File: src/rtl/pwm_capture_pkg.sv
// pwm_capture_pkg: shared PWM link defaults and capture FSM state encodings.
package pwm_capture_pkg;
  localparam int DUTY_W_DEF = 10;
  localparam int CNT_W_DEF = 12;
  localparam int NOMINAL_PERIOD_DEF = 1024;
  localparam int TIMEOUT_DEF = 2048;
  localparam int SYNC_STAGES_DEF = 2;
  localparam logic [1:0] ST_WAIT_RISE = 2'd0;
  localparam logic [1:0] ST_HIGH = 2'd1;
  localparam logic [1:0] ST_LOW = 2'd2;
endpackage

File: src/rtl/pwm_capture_sync_edge.sv
// pwm_capture_sync_edge: synchronizer chain plus delay flop yielding level and edge pulses.
module pwm_capture_sync_edge #(
  parameter int STAGES = 2
) (
  input  logic clk,
  input  logic rst_n,
  input  logic pwm_i,
  output logic level_o,
  output logic rise_o,
  output logic fall_o
);
  logic [STAGES-1:0] sync_q;
  logic dly_q;
  always_ff @(posedge clk or negedge rst_n) begin
    if (!rst_n) begin
      sync_q <= '0;
      dly_q <= 1'b0;
    end else begin
      sync_q <= {sync_q[STAGES-2:0], pwm_i};
      dly_q <= sync_q[STAGES-1];
    end
  end
  assign level_o = sync_q[STAGES-1];
  assign rise_o = level_o & ~dly_q;
  assign fall_o = ~level_o & dly_q;
endmodule

File: src/rtl/pwm_capture.sv
// pwm_capture: measures PWM high time and period in clocks, publishing duty/period with stuck detection.
module pwm_capture
  import pwm_capture_pkg::*;
#(
  parameter int DUTY_W = DUTY_W_DEF,
  parameter int CNT_W = CNT_W_DEF,
  parameter int NOMINAL_PERIOD = NOMINAL_PERIOD_DEF,
  parameter int TIMEOUT = TIMEOUT_DEF,
  parameter int SYNC_STAGES = SYNC_STAGES_DEF
) (
  input  logic              clk,
  input  logic              rst_n,
  input  logic              pwm_in,
  output logic [DUTY_W-1:0] duty_cycle,
  output logic [CNT_W-1:0]  period,
  output logic              duty_valid,
  output logic              period_err,
  output logic              stuck
);
  localparam logic [CNT_W-1:0] TO = CNT_W'(TIMEOUT);
  localparam logic [CNT_W-1:0] NOM = CNT_W'(NOMINAL_PERIOD);
  localparam logic [CNT_W-1:0] DUTY_MAX = {{(CNT_W-DUTY_W){1'b0}}, {DUTY_W{1'b1}}};
  logic level, rise, fall, timeout;
  logic [1:0] st_q, st_d;
  logic [CNT_W-1:0] cnt_q, cnt_d, high_q, high_d, period_q, period_d;
  logic [DUTY_W-1:0] duty_q, duty_d;
  logic valid_q, valid_d, err_q, err_d, stuck_q, stuck_d;
  pwm_capture_sync_edge #(.STAGES(SYNC_STAGES)) u_sync (
    .clk(clk), .rst_n(rst_n), .pwm_i(pwm_in),
    .level_o(level), .rise_o(rise), .fall_o(fall)
  );
  // an edge in the same cycle as the timeout count suppresses the timeout
  assign timeout = (cnt_q == TO) && !rise && !fall;
  always_comb begin
    cnt_d = rise ? CNT_W'(1) : timeout ? '0 : &cnt_q ? cnt_q : cnt_q + 1'b1;
    st_d = st_q;
    high_d = high_q;
    period_d = period_q;
    duty_d = duty_q;
    err_d = err_q;
    stuck_d = stuck_q;
    valid_d = 1'b0;
    if (timeout) begin
      st_d = ST_WAIT_RISE;
      duty_d = level ? '1 : '0;
      period_d = '0;
      err_d = 1'b1;
      stuck_d = 1'b1;
      valid_d = 1'b1;
    end else if (st_q == ST_HIGH) begin
      st_d = fall ? ST_LOW : ST_HIGH;
      high_d = fall ? cnt_q : high_q;
    end else if (st_q == ST_LOW) begin
      if (rise) begin
        st_d = ST_HIGH;
        period_d = cnt_q;
        duty_d = high_q > DUTY_MAX ? '1 : high_q[DUTY_W-1:0];
        err_d = cnt_q != NOM;
        stuck_d = 1'b0;
        valid_d = 1'b1;
      end
    end else begin
      st_d = rise ? ST_HIGH : ST_WAIT_RISE;
    end
  end
  always_ff @(posedge clk or negedge rst_n) begin
    if (!rst_n) begin
      st_q <= ST_WAIT_RISE;
      cnt_q <= '0;
      high_q <= '0;
      period_q <= '0;
      duty_q <= '0;
      valid_q <= 1'b0;
      err_q <= 1'b0;
      stuck_q <= 1'b0;
    end else begin
      st_q <= st_d;
      cnt_q <= cnt_d;
      high_q <= high_d;
      period_q <= period_d;
      duty_q <= duty_d;
      valid_q <= valid_d;
      err_q <= err_d;
      stuck_q <= stuck_d;
    end
  end
  assign duty_cycle = duty_q;
  assign period = period_q;
  assign duty_valid = valid_q;
  assign period_err = err_q;
  assign stuck = stuck_q;
endmodule
File: config.mk
export PLATFORM = ihp-sg13g2
export DESIGN_NAME = pwm_capture
export DESIGN_NICKNAME = d
export VERILOG_FILES = /design/src/rtl/pwm_capture_pkg.sv /design/src/rtl/pwm_capture_sync_edge.sv /design/src/rtl/pwm_capture.sv
export SDC_FILE = /design/constraint.sdc
export NUM_CORES = 1
export LEC_CHECK = 0
export BUFFER_PORTS_ARGS = -buffer_cell sg13g2_buf_1
export CAP_MARGIN = 20
export CORE_MARGIN = 20
export CORE_UTILIZATION = 36
export CTS_CLUSTER_DIAMETER = 200
export DETAILED_ROUTE_END_ITERATION = 7
export HOLD_SLACK_MARGIN = 0.06
export PLACE_DENSITY_LB_ADDON = 0.08
export SLEW_MARGIN = 10
export SYNTH_ARGS = -nofsm -noshare
export SYNTH_HDL_FRONTEND = slang
export SYNTH_HIERARCHICAL = 1
export SYNTH_SLANG_ARGS = --single-unit
File: constraint.sdc
create_clock -name clk -period 2.58 [get_ports clk]
set_input_delay 0.129 -clock clk [delete_from_list [all_inputs] [get_ports clk]]
set_output_delay 0.129 -clock clk [all_outputs]
set_load 0.05 [all_outputs]
### Word level (Yosys, flattened, before mapping)

Cells that the tools add are included.

* flip-flop bits (word level): 54
* input bits: 3
* output and inout bits: 25
* word-level logic and storage cells: 64

* $add $sub $neg: 1
* order comparisons: 1
* equality and inequality tests: 7
* multiplexer cells: 31
* bitwise gates (word level): 5
* reduce and logical (&&, ||, !) cells: 9

Operator list (number)
* 12-bit two-way mux: 7
* 10-bit two-way mux: 6
* 1-bit two-way mux: 13
* 12-bit by 1-bit adder with 12-bit output (second input constant): 1
* 12-bit == test (second input constant): 1
* 12-bit by 10-bit greater-than comparator with 1-bit output (second input constant): 1
* 12-bit by 11-bit != test with 1-bit output (second input constant): 1
* 12-bit AND reduction: 1
* 2-bit two-way mux: 5
* 3-bit AND reduction: 2
* 4-bit != test (second input constant): 1
* 2-bit nonzero test: 2
* 3-bit != test (second input constant): 1
* 1-bit NOT: 3
* 1-bit AND: 2
* 2-bit by 1-bit == test with 1-bit output (second input constant): 1
* 2-bit == test (second input constant): 1
* 1-bit logical AND: 2
* 1-bit logical NOT: 2
* 2-bit != test (second input constant): 1

### Longest topological paths before layout

Gate-level depths: netlist (run 1).

* depth in word-level cells: 7
* gate-level depth with buffers: 7
* mapped depth without buffers: 5

### Hierarchy

Netlist (run 1), hierarchy kept.

By module, submodules not included
* pwm_capture: times used 1, cells an instance 210, area an instance 4184.0 µm², sequential area each 2498.4 µm²
* pwm_capture_sync_edge: times used 1, cells an instance 5, area an instance 165.1 µm², sequential area each 147.0 µm²

### Worst setup path after synthesis (run 1)

No wires, ideal clock.

* kind: flip-flop to flip-flop
* start: register u_sync.sync_q[1]
* end: register duty_q[0] (netlist: duty_cycle[0])
* library setup time: 0.148 ns
* arrival: 1.011 ns
* data required time: 2.432 ns
* slack: 1.421 ns
* stages on the path, launching flop included: 7
* buffers on the path: 2
* clock period less this slack: 1.159 ns
* cell sequence: dfrbpq_1 > nor2b_1 > buf_8 > nand3b_1 > buf_1 > nor3_1 > a221oi_1

* cells in the longest elaborated chain, start to end: 6
* elaborated cells on any way between the ends: 13
* classes of those cells: 1 x eq/ne; 2 x mux; 3 x bitwise; 7 x reduce/logical

RTL lines
* from (decl): RTL line pwm_capture_sync_edge.sv:12 `logic [STAGES-1:0] sync_q;`
* from (signal assigned): RTL line pwm_capture_sync_edge.sv:19 `sync_q <= {sync_q[STAGES-2:0], pwm_i};`
* 1-bit AND *: RTL line pwm_capture_sync_edge.sv:24 `assign rise_o = level_o & ~dly_q;`
* via rise: RTL line pwm_capture.sv:23 `logic level, rise, fall, timeout;`
* 1-bit logical NOT: RTL line pwm_capture.sv:33 `assign timeout = (cnt_q == TO) && !rise && !fall;`
* 1-bit logical AND (2 in series): RTL line pwm_capture.sv:33
* 2-bit != test (no line) or 2-bit nonzero test (tied branches)
* 3-bit AND reduction (no line)
* to (signal assigned): RTL line pwm_capture.sv:81 `duty_q <= duty_d;`
* to (decl): RTL line pwm_capture.sv:26 `logic [DUTY_W-1:0] duty_q, duty_d;`

Mark *: on every way through the listed nets, which the timed path passes. The rest lies on a longest branch.
A chain may end at the register's enable or synchronous reset.

### Worst setup path in the final report (run 1)

* start: register u_sync.sync_q[1]
* end: register duty_q[7] (netlist: duty_cycle[7])

Same word-level chain as after synthesis.

==> results.ini, run 1 <==
[synthesis]
yosys.area.top_type = dfrbpq_1
syn_area_per_cell_um2 = 20.2
synth.ff_latch_count = 54
ys.warnings.count = 4
synth_ff_type = dfrbpq_1
synth_area_leaders = dfrbpq_1 61%, mux2_1 4.6%, a21o_1 3.8%
yosysTopAreaCellShare_pct = 60.8
synth_cell_types = 31
netlist_instances = 215
syn-num-nets = 218
seq_area_frac_synth_pct = 60.8
synth_area_mm2 = 0.00435

[timing]
setup_viol = 0
fin_crit_ns = 1.62
slew_headroom_pct = 81.7
max_clock_freq_mhz = 617
skew_ns = 0.00354
fin_crit_sh_pct = 62.8
timing.hold.ws_ns = 0.143
fin_setup_tns_ns = 0
worst-slew-pin-transition_ns = 0.458
drv_slew = 0
fanout_violations = 0
finalHoldViolations = 0
rsz0062_at_grt = false

[global_routing]
grt.overflow.total = 0
grt_first_pass_wirelength_um = 10900
use_metal2_pct = 10.8
first_global_vias = 1668
antenna_found_initial = 0
grt_util_all_layers_pct = 4.51
use_metal4_pct = 0
top_usage_layer = Metal2
grt_util_metal3_pct = 7.58
grt_max_degree = 9

[cts]
htreeDepth = 3
cts_buffer_depth = 2
cts_resized = 0
clock_latency_ns = 0.23
clkTransAtPathRegs_ns = 0.05
root_buffer = buf_4
clock_sink_count = 54
cts_tree = built
cts_buffers = 9

[critical_path]
endpoint = duty_cycle[7]
crit_fanout = 8
cp-start-kind = flop
arrival_ns = 1.70
cp.required_ns = 2.66
cp-startpoint = u_sync/sync_q[1]
rr_endpoint = duty_cycle[7]
crit_path_end_kind = flop
rr_startpoint = u_sync/sync_q[1]
reg2reg_depth = 4
ff2ff_setup_slack_ns = 0.96
path_class = flop to flop

[die]
core.rowCount = 28
die_area_mm2 = 0.0225
ios = 28
die_h_um = 150
nWellTaps = 0
start_util_pct = 37.5
chipWidth_um = 150
core-area_mm2 = 0.0116

[place]
gp_congestion = 0.482
port_buffers = 27
post-place-cells = 247
dp_hpwl_um = 5260

[routing]
firstDrtPassIters = 4
wl_per_cell_um = 27.0
wl_um = 6990
ant_nets = 0
vias = 1610
drc = 0
viasPerCell = 6.22
drt_iter0_drc = 128

[final_layout]
nFillCells = 729
syn2layout_area_growth_pct = 7.59
num_antenna_cells = 0
final_cells = 259
finalCoreUtilization_pct = 40.4
drive_gt1_share_pct = 5.79
final_nets = 262

[pwr]
power.total_mw = 2.20
leakage_nw = 446
p_per_area_mw_per_mm2 = 471
irDropWorstVdd_mv = 2.95

[flow_run]
cap_violations = 0

[outcome]
outcome = finished, final reports clean

[hold_path]
hp-class = input port to async pin

==> registers in the layout (all words and copies together) (netlist names) <==
name           cells
duty_valid         1
cnt_q             12
u_sync/dly_q       1
u_sync/sync_q      2
high_q            12
duty_cycle        10
st_q               2
period_err         1
stuck              1
period            12
==> cell usage in the layout (no fill, tap or decap) <==
cell type / synthesis / final
nand4_1: 2 / 2
a221oi_1: 9 / 9
inv_1: 21 / 23
xnor2_1: 2 / 2
and3_1: 1 / 1
nor3_2: 1 / 1
and4_1: 2 / 2
mux2_1: 11 / 11
o21ai_1: 9 / 9
nand2_1: 12 / 12
nor3_1: 5 / 5
or4_1: 3 / 3
nor2b_1: 7 / 7
nor4_2: 2 / 2
dfrbpq_1: 54 / 54
nand3_1: 4 / 4
nor2_1: 7 / 7
dlygate4sd3_1: 0 / 1
and4_2: 1 / 1
mux2_2: 1 / 1
buf_4: 1 / 9
buf_1: 8 / 46
or4_2: 1 / 1
nand3b_1: 2 / 2
xor2_1: 2 / 2
nand2b_1: 4 / 4
and2_1: 12 / 12
a22oi_1: 1 / 1
a21oi_1: 12 / 12
a21o_1: 13 / 13
==> where the power goes <==
| part | switching (mW) | internal (mW) |
|---|---|---|
| sequential | 0.0712 | 1.38 |
| combinational | 0.298 | 0.150 |
| clock | 0.176 | 0.131 |
==> routing by layer <==
metal	part of all wire [%]	wire length, um
Metal5	0	0
Metal4	0.94	66
Metal3	48	3350
Metal2	51	3570
==> cell type report <==
type	instances	area [um2]	share of cell area [%]
clock buffers	9	131	2.79
multi-input cells	126	1430	30.5
clock inverters	2	10.9	0.233
repair buffers	47	350	7.48
inverters	21	114	2.44
flip-flops and latches	54	2650	56.5
==> timing repair <==
item / in CTS / in global routing
setup endpoints to repair: 0 / 0
hold buffers: 1 / 0
setup buffers: 0 / 0
endpoints found under the hold margin: 1 / 0
==> synth_stat cells (all sizes together), types with 3 or more instances <==
cell,count
and4,3
o21ai,9
dfrbpq,54
nand2,12
a221oi,9
a21o,13
nor2b,7
nand2b,4
buf,14
mux2,12
or4,4
a21oi,12
and2,12
nor3,6
nand3,4
nor2,7
inv,21
==> worst min path at each step <==
| stage | from | endpoint | slack (ns) | cells past startpoint |
|---|---|---|---|---|
| 2_1_floorplan | pwm_in | u_sync/sync_q[0] | 0.16 | 0 |
| 3_3_place_gp | u_sync/sync_q[0] | u_sync/sync_q[1] | 0.19 | 0 |
| 3_5_place_dp | u_sync/sync_q[0] | u_sync/sync_q[1] | 0.19 | 0 |
| 4_1_cts | rst_n | duty_valid | 0.15 | 1 |
| 5_1_grt | rst_n | duty_valid | 0.15 | 1 |
| 6_report | rst_n | duty_valid | 0.14 | 1 |
==> kinds of logic after synthesis <==
logic type | Yosys count | synth area share (%)
AO/OA/AOI/OAI | 44 | 11.4
XOR/XNOR | 4 | 1.34
buffers and inverters | 35 | 6.34
flip-flops | 54 | 60.8
multiplexers | 12 | 5.05
AND/OR/NAND/NOR | 66 | 15.0
==> stage by stage <==
step | worst slack [ns] | instance area [um2]
floorplan | 1.42 | 4350
global placement | 0.997 | 4520
detailed placement | 0.938 | 4520
CTS | 0.916 | 4680
global route | 0.732 | 4680
finish | 0.960 | 4680
==> worst max-delay path, stage by stage, from the launching register on <==
cell and delay, ns:
dfrbpq_1 0.22, nor2b_1 0.27, nand3b_1 0.36, nor3_1 0.46, a221oi_1 0.15
Power figures use the tool's default switching activity.
==> run 2, diff against run 1 <==
==> constraint.sdc (replaced) <==
create_clock -name clk -period 1.6 [get_ports clk]
set_input_delay 0.08 -clock clk [delete_from_list [all_inputs] [get_ports clk]]
set_output_delay 0.08 -clock clk [all_outputs]
set_load 0.05 [all_outputs]
==> results.ini, run 2 (synthesis gave the netlist of run 1 again) <==
[hold_path]
hp-class = input port to async pin

[cts]
cts_resized = 0  ; unchanged
cts_tree = built
cts_buffers = 9  ; unchanged
cts_setup_buffers = 0  ; unchanged
root_buffer = buf_4
clkTransAtPathRegs_ns = 0.05  ; about the same
cts_hold_buffers = 1  ; unchanged
htreeDepth = 3  ; unchanged
cts_buffer_depth = 2  ; unchanged
clock_sink_count = 54  ; unchanged
clock_latency_ns = 0.24  ; about the same

[critical_path]
rr_endpoint = duty_cycle[4]
slowest_delay_ns = 0.36  ; -0.10 ns
crit_path_end_kind = flop
path_delay_family = compound AO/OA/AOI/OAI gates
cp-start-kind = flop
path_class = flop to flop
cp_num_buf_inv = 1  ; +1
rr_startpoint = u_sync/sync_q[1]
arrival_ns = 1.54  ; -0.16 ns
crit_fanout = 8  ; unchanged
ff2ff_setup_slack_ns = 0.16  ; -0.80 ns
cpMaxStageDelayCell = a21oi_1
reg2reg_depth = 5  ; +1
crit_chain = nor2b_1 > nor4_2 > a21oi_1 > buf_4 > a221oi_1
cp.required_ns = 1.70  ; -0.96 ns

[timing]
drv_slew = 0  ; unchanged
fin_crit_ns = 1.44  ; -0.185 ns
skew_ns = 0.00675  ; +0.00321 ns
fanout_violations = 0  ; unchanged
fin_setup_tns_ns = 0  ; unchanged
setup_viol = 0  ; unchanged
finalHoldViolations = 0  ; unchanged
max_clock_freq_mhz = 697  ; +13%
worst_slack_ns = 0.165  ; -0.795 ns
timing.hold.ws_ns = 0.169  ; +0.0262 ns
rsz0062_at_grt = false
worst-slew-pin-transition_ns = 0.426  ; -0.0316 ns
slew_headroom_pct = 83.0  ; +1.3 points
fin_crit_sh_pct = 89.7  ; +27 points

[pwr]
leakage_nw = 443  ; -0.49%
p_per_area_mw_per_mm2 = 750  ; +59%
irDropWorstVdd_mv = 5.54  ; +88%
power.total_mw = 3.57  ; +62%

[final_layout]
drive_gt1_share_pct = 7.09  ; +1.3 points
syn2layout_area_growth_pct = 9.39
layout_common_cells = 54 x dfrbpq_1, 51 x buf_1, 23 x inv_1
final_cells = 268  ; +3.5%
final_nets = 271  ; +3.4%
num_antenna_cells = 0  ; unchanged
mostFrequentLayoutCell = dfrbpq_1
nFillCells = 720  ; -1.2%

[global_routing]
grt.overflow.total = 0  ; unchanged
grt_max_degree = 9  ; unchanged
antenna_found_initial = 0  ; unchanged
grt_util_all_layers_pct = 4.64  ; +0.13 points
grt_first_pass_wirelength_um = 11400  ; +4.0%
first_global_vias = 1842  ; +10%

[die]
core.rowCount = 28  ; unchanged
nWellTaps = 0  ; unchanged
ios = 28  ; unchanged
start_util_pct = 37.5  ; unchanged
core-area_mm2 = 0.0116  ; unchanged
die_area_mm2 = 0.0225  ; unchanged
die_h_um = 150  ; unchanged
chipWidth_um = 150  ; unchanged

[routing]
ant_nets = 0  ; unchanged
wl_per_cell_um = 26.6  ; -1.5%
drt_iter0_drc = 62  ; -52%
viasPerCell = 6.04  ; -2.9%
wl_metal2_um = 3510  ; -1.5%
dr.max_layer_used = Metal4
vias = 1618  ; +0.50%
metal3_length_um = 3520  ; +5.0%
wl_um = 7120  ; +1.9%
firstDrtPassIters = 4  ; unchanged
drc = 0  ; unchanged
wl_metal4_um = 85  ; +29%

[place]
gp_congestion = 0.475  ; -1.5%
dp_hpwl_um = 5460  ; +3.7%
dp_slack_ns = 0.174  ; -0.764 ns
port_buffers = 27  ; unchanged
post-place-cells = 256  ; +3.6%

[flow_run]
cap_violations = 0  ; unchanged

[outcome]
outcome = finished, final reports clean

[run 2: cell count changes in the layout (fill, tap and decap cells not counted)]
cell / delta
buf_1: +5
buf_4: +1
buf_2: +3
[run 2: how the worst max path moves through the flow]
stage,cells past startpoint,slack [ns],start,endpoint
after floorplan,6,0.44,u_sync/sync_q[1],duty_cycle[0]
after global placement,5,0.23,u_sync/sync_q[1],duty_cycle[2]
after detailed placement,5,0.17,u_sync/sync_q[1],duty_cycle[7]
after CTS,5,0.16,u_sync/sync_q[1],duty_cycle[4]
after global routing,5,0.01,u_sync/sync_q[1],duty_cycle[7]
final,5,0.16,u_sync/sync_q[1],duty_cycle[4]
[run 2: routing by layer]
metal / GRT usage, % / vias up
Metal4: 0 / 0
Metal1: - / 891
Metal5: 0 / -
Metal3: 8.22 / 12
Metal2: 10.6 / 715
[run 2: cell type report]
class | count | area, um2 | area share, %
Sequential cell | 54 | 2650 | 55.6
Multi-Input combinational cell | 126 | 1430 | 30.0
Clock buffer | 9 | 131 | 2.75
Inverter | 21 | 114 | 2.40
Timing Repair Buffer | 56 | 428 | 9.00
Clock inverter | 2 | 10.9 | 0.229
[run 2: power breakdown]
| part | internal, mW | switching [mW] |
|---|---|---|
| registers | 2.22 | 0.104 |
| logic | 0.251 | 0.501 |
| clock network | 0.211 | 0.283 |
[run 2: per-stage QoR]
stage / area (um2) / util (%)
after floorplan: 4350 / -
after global placement: 4600 / 39.7
after detailed placement: 4600 / 39.7
after CTS: 4760 / 41.1
after global routing: 4760 / 41.1
final: 4760 / 41.1
==> run 3, diff against run 2 <==
--- a/config.mk
+++ b/config.mk
@@ -12,7 +12,7 @@
 export CTS_CLUSTER_DIAMETER = 200
 export DETAILED_ROUTE_END_ITERATION = 7
 export HOLD_SLACK_MARGIN = 0.06
-export PLACE_DENSITY_LB_ADDON = 0.08
+export PLACE_DENSITY = 0.62
 export SLEW_MARGIN = 10
 export SYNTH_ARGS = -nofsm -noshare
 export SYNTH_HDL_FRONTEND = slang
==> results.ini, run 3 (synthesis gave the netlist of run 1 again) <==
[outcome]
outcome = finished, final reports clean

[die]
nWellTaps = 0  ; unchanged
die_area_mm2 = 0.0225  ; unchanged
start_util_pct = 37.5  ; unchanged
core.rowCount = 28  ; unchanged
chipWidth_um = 150  ; unchanged
die_h_um = 150  ; unchanged
core-area_mm2 = 0.0116  ; unchanged
ios = 28  ; unchanged

[place]
dp_hpwl_um = 5270  ; -3.5%
gp_congestion = 0.483  ; +1.7%
place_area_mm2 = 0.00456  ; -0.91%
post-place-cells = 252  ; -1.6%
port_buffers = 27  ; unchanged
dp_slack_ns = 0.261  ; +0.0865 ns

[critical_path]
crit_path_end_kind = flop
cp.required_ns = 1.73  ; +0.03 ns
cpMaxStageDelayCell = nor2b_1
arrival_ns = 1.47  ; -0.07 ns
cp-start-kind = flop
path_class = flop to flop
crit_chain = nor2b_1 > nor4_2 > a21oi_1 > buf_1 > a21o_1
reg2reg_depth = 5  ; unchanged
path_delay_family = simple AND/OR/NAND/NOR gates
crit_fanout = 8  ; unchanged
critical_path_depth = 5  ; unchanged
slowest_delay_ns = 0.29  ; -0.07 ns
cp_num_buf_inv = 1  ; unchanged

[final_layout]
drive_gt1_share_pct = 5.68  ; -1.4 points
finalCoreUtilization_pct = 40.7  ; -0.36 points
mostFrequentLayoutCell = dfrbpq_1
final_nets = 267  ; -1.5%
num_antenna_cells = 0  ; unchanged
syn2layout_area_growth_pct = 8.43
layout_common_cells = 54 x dfrbpq_1, 51 x buf_1, 23 x inv_1
final_area_mm2 = 0.00472  ; -0.88%
final_cells = 264  ; -1.5%

[pwr]
p_int_mw = 2.67  ; -0.25%
p_clk_share_pct = 14.2  ; +0.3 points
leakage_nw = 447  ; +0.80%
p_comb_share_pct = 20.4  ; -0.7 points
irDropWorstVdd_mv = 6.26  ; +13%
seqPwrFrac_pct = 65.4  ; +0.3 points
power.total_mw = 3.57  ; about the same
p_per_area_mw_per_mm2 = 757  ; +0.90%
p_sw_share_pct = 25.1  ; +0.20 points
switching_power_uw = 895  ; +0.80%

[timing]
worst_slack_ns = 0.259  ; +0.0945 ns
finalHoldViolations = 0  ; unchanged
fanout_violations = 0  ; unchanged
max_clock_freq_mhz = 746  ; +7.1%
worst-slew-pin-transition_ns = 0.294  ; -0.132 ns
rsz0062_at_grt = false
slew_headroom_pct = 88.3  ; +5.3 points
timing.hold.ws_ns = 0.144  ; -0.0242 ns
fin_crit_ns = 1.34  ; -0.0945 ns
setup_viol = 0  ; unchanged
fin_crit_sh_pct = 83.8  ; -5.9 points
skew_ns = 0.00871  ; +0.00196 ns
fin_setup_tns_ns = 0  ; unchanged
drv_slew = 0  ; unchanged

[routing]
wl_per_cell_um = 26.9  ; +1.3%
firstDrtPassIters = 4  ; unchanged
wl_um = 7100  ; -0.21%
viasPerCell = 6.19  ; +2.6%
ant_nets = 0  ; unchanged
vias = 1635  ; +1.1%
drc = 0  ; unchanged
drt_iter0_drc = 86  ; +39%

[global_routing]
grt_util_all_layers_pct = 4.60  ; -0.045 points
grt_first_pass_wirelength_um = 11100  ; -2.0%
first_global_vias = 1789  ; -2.9%
grt.overflow.total = 0  ; unchanged
antenna_found_initial = 0  ; unchanged
grt_max_degree = 9  ; unchanged

[cts]
cts_buffers = 9  ; unchanged
cts_tree = built
root_buffer = buf_4
clkTransAtPathRegs_ns = 0.05  ; about the same
htreeDepth = 3  ; unchanged
clock_latency_ns = 0.25  ; about the same
cts_resized = 0  ; unchanged
cts_buffer_depth = 2  ; unchanged
clock_sink_count = 54  ; unchanged

[hold_path]
hp-class = input port to async pin

[flow_run]
cap_violations = 0  ; unchanged

-- run 3: layer usage --
metal	up-vias	GRT usage [%]	routed length, um
Metal1	883	-	-
Metal2	740	11.0	3650
Metal3	12	7.74	3400
Metal4	0	0	55
Metal5	-	0	0
-- run 3: repair_timing --
item / in CTS / in global routing
setup buffers: 0 / 0
endpoints found under the hold margin: 1 / 0
hold buffers: 1 / 0
-- run 3: path summary, 6_finish.rpt --
path,startpoint,to,slack [ns]
max,u_sync/sync_q[1],period[2],0.26
min,rst_n,duty_cycle[1],0.14
max reg2reg,u_sync/sync_q[1],period[2],0.26
min reg2reg,u_sync/sync_q[0],u_sync/sync_q[1],0.20
max in group asynchronous,rst_n,cnt_q[5],0.96
min in group clk,u_sync/sync_q[0],u_sync/sync_q[1],0.20
-- run 3: area by class of cell --
cell class	instances	area [um2]
multi-input combinational	126	1430
clock buffer	9	131
timing repair buffer	52	386
clock inverter	2	10.9
fill	714	6870
inverter	21	114
sequential	54	2650
-- run 3: power groups by stage --
stage | sequential [mW] | combinational, mW | clock (mW)
3_5_place_dp | 2.37 | 0.738 | 0
3_3_place_gp | 2.36 | 0.736 | 0
4_1_cts | 2.34 | 0.743 | 0.516
6_report | 2.33 | 0.729 | 0.505
2_1_floorplan | 2.63 | 0.285 | 0
5_1_grt | 2.36 | 0.790 | 0.562
-- run 3: worst reg2reg max path, stage by stage, from the launching register on --
cell,delay [ns]
dfrbpq_1,0.22
nor2b_1,0.29
nor4_2,0.12
a21oi_1,0.23
buf_1,0.22
a21o_1,0.14
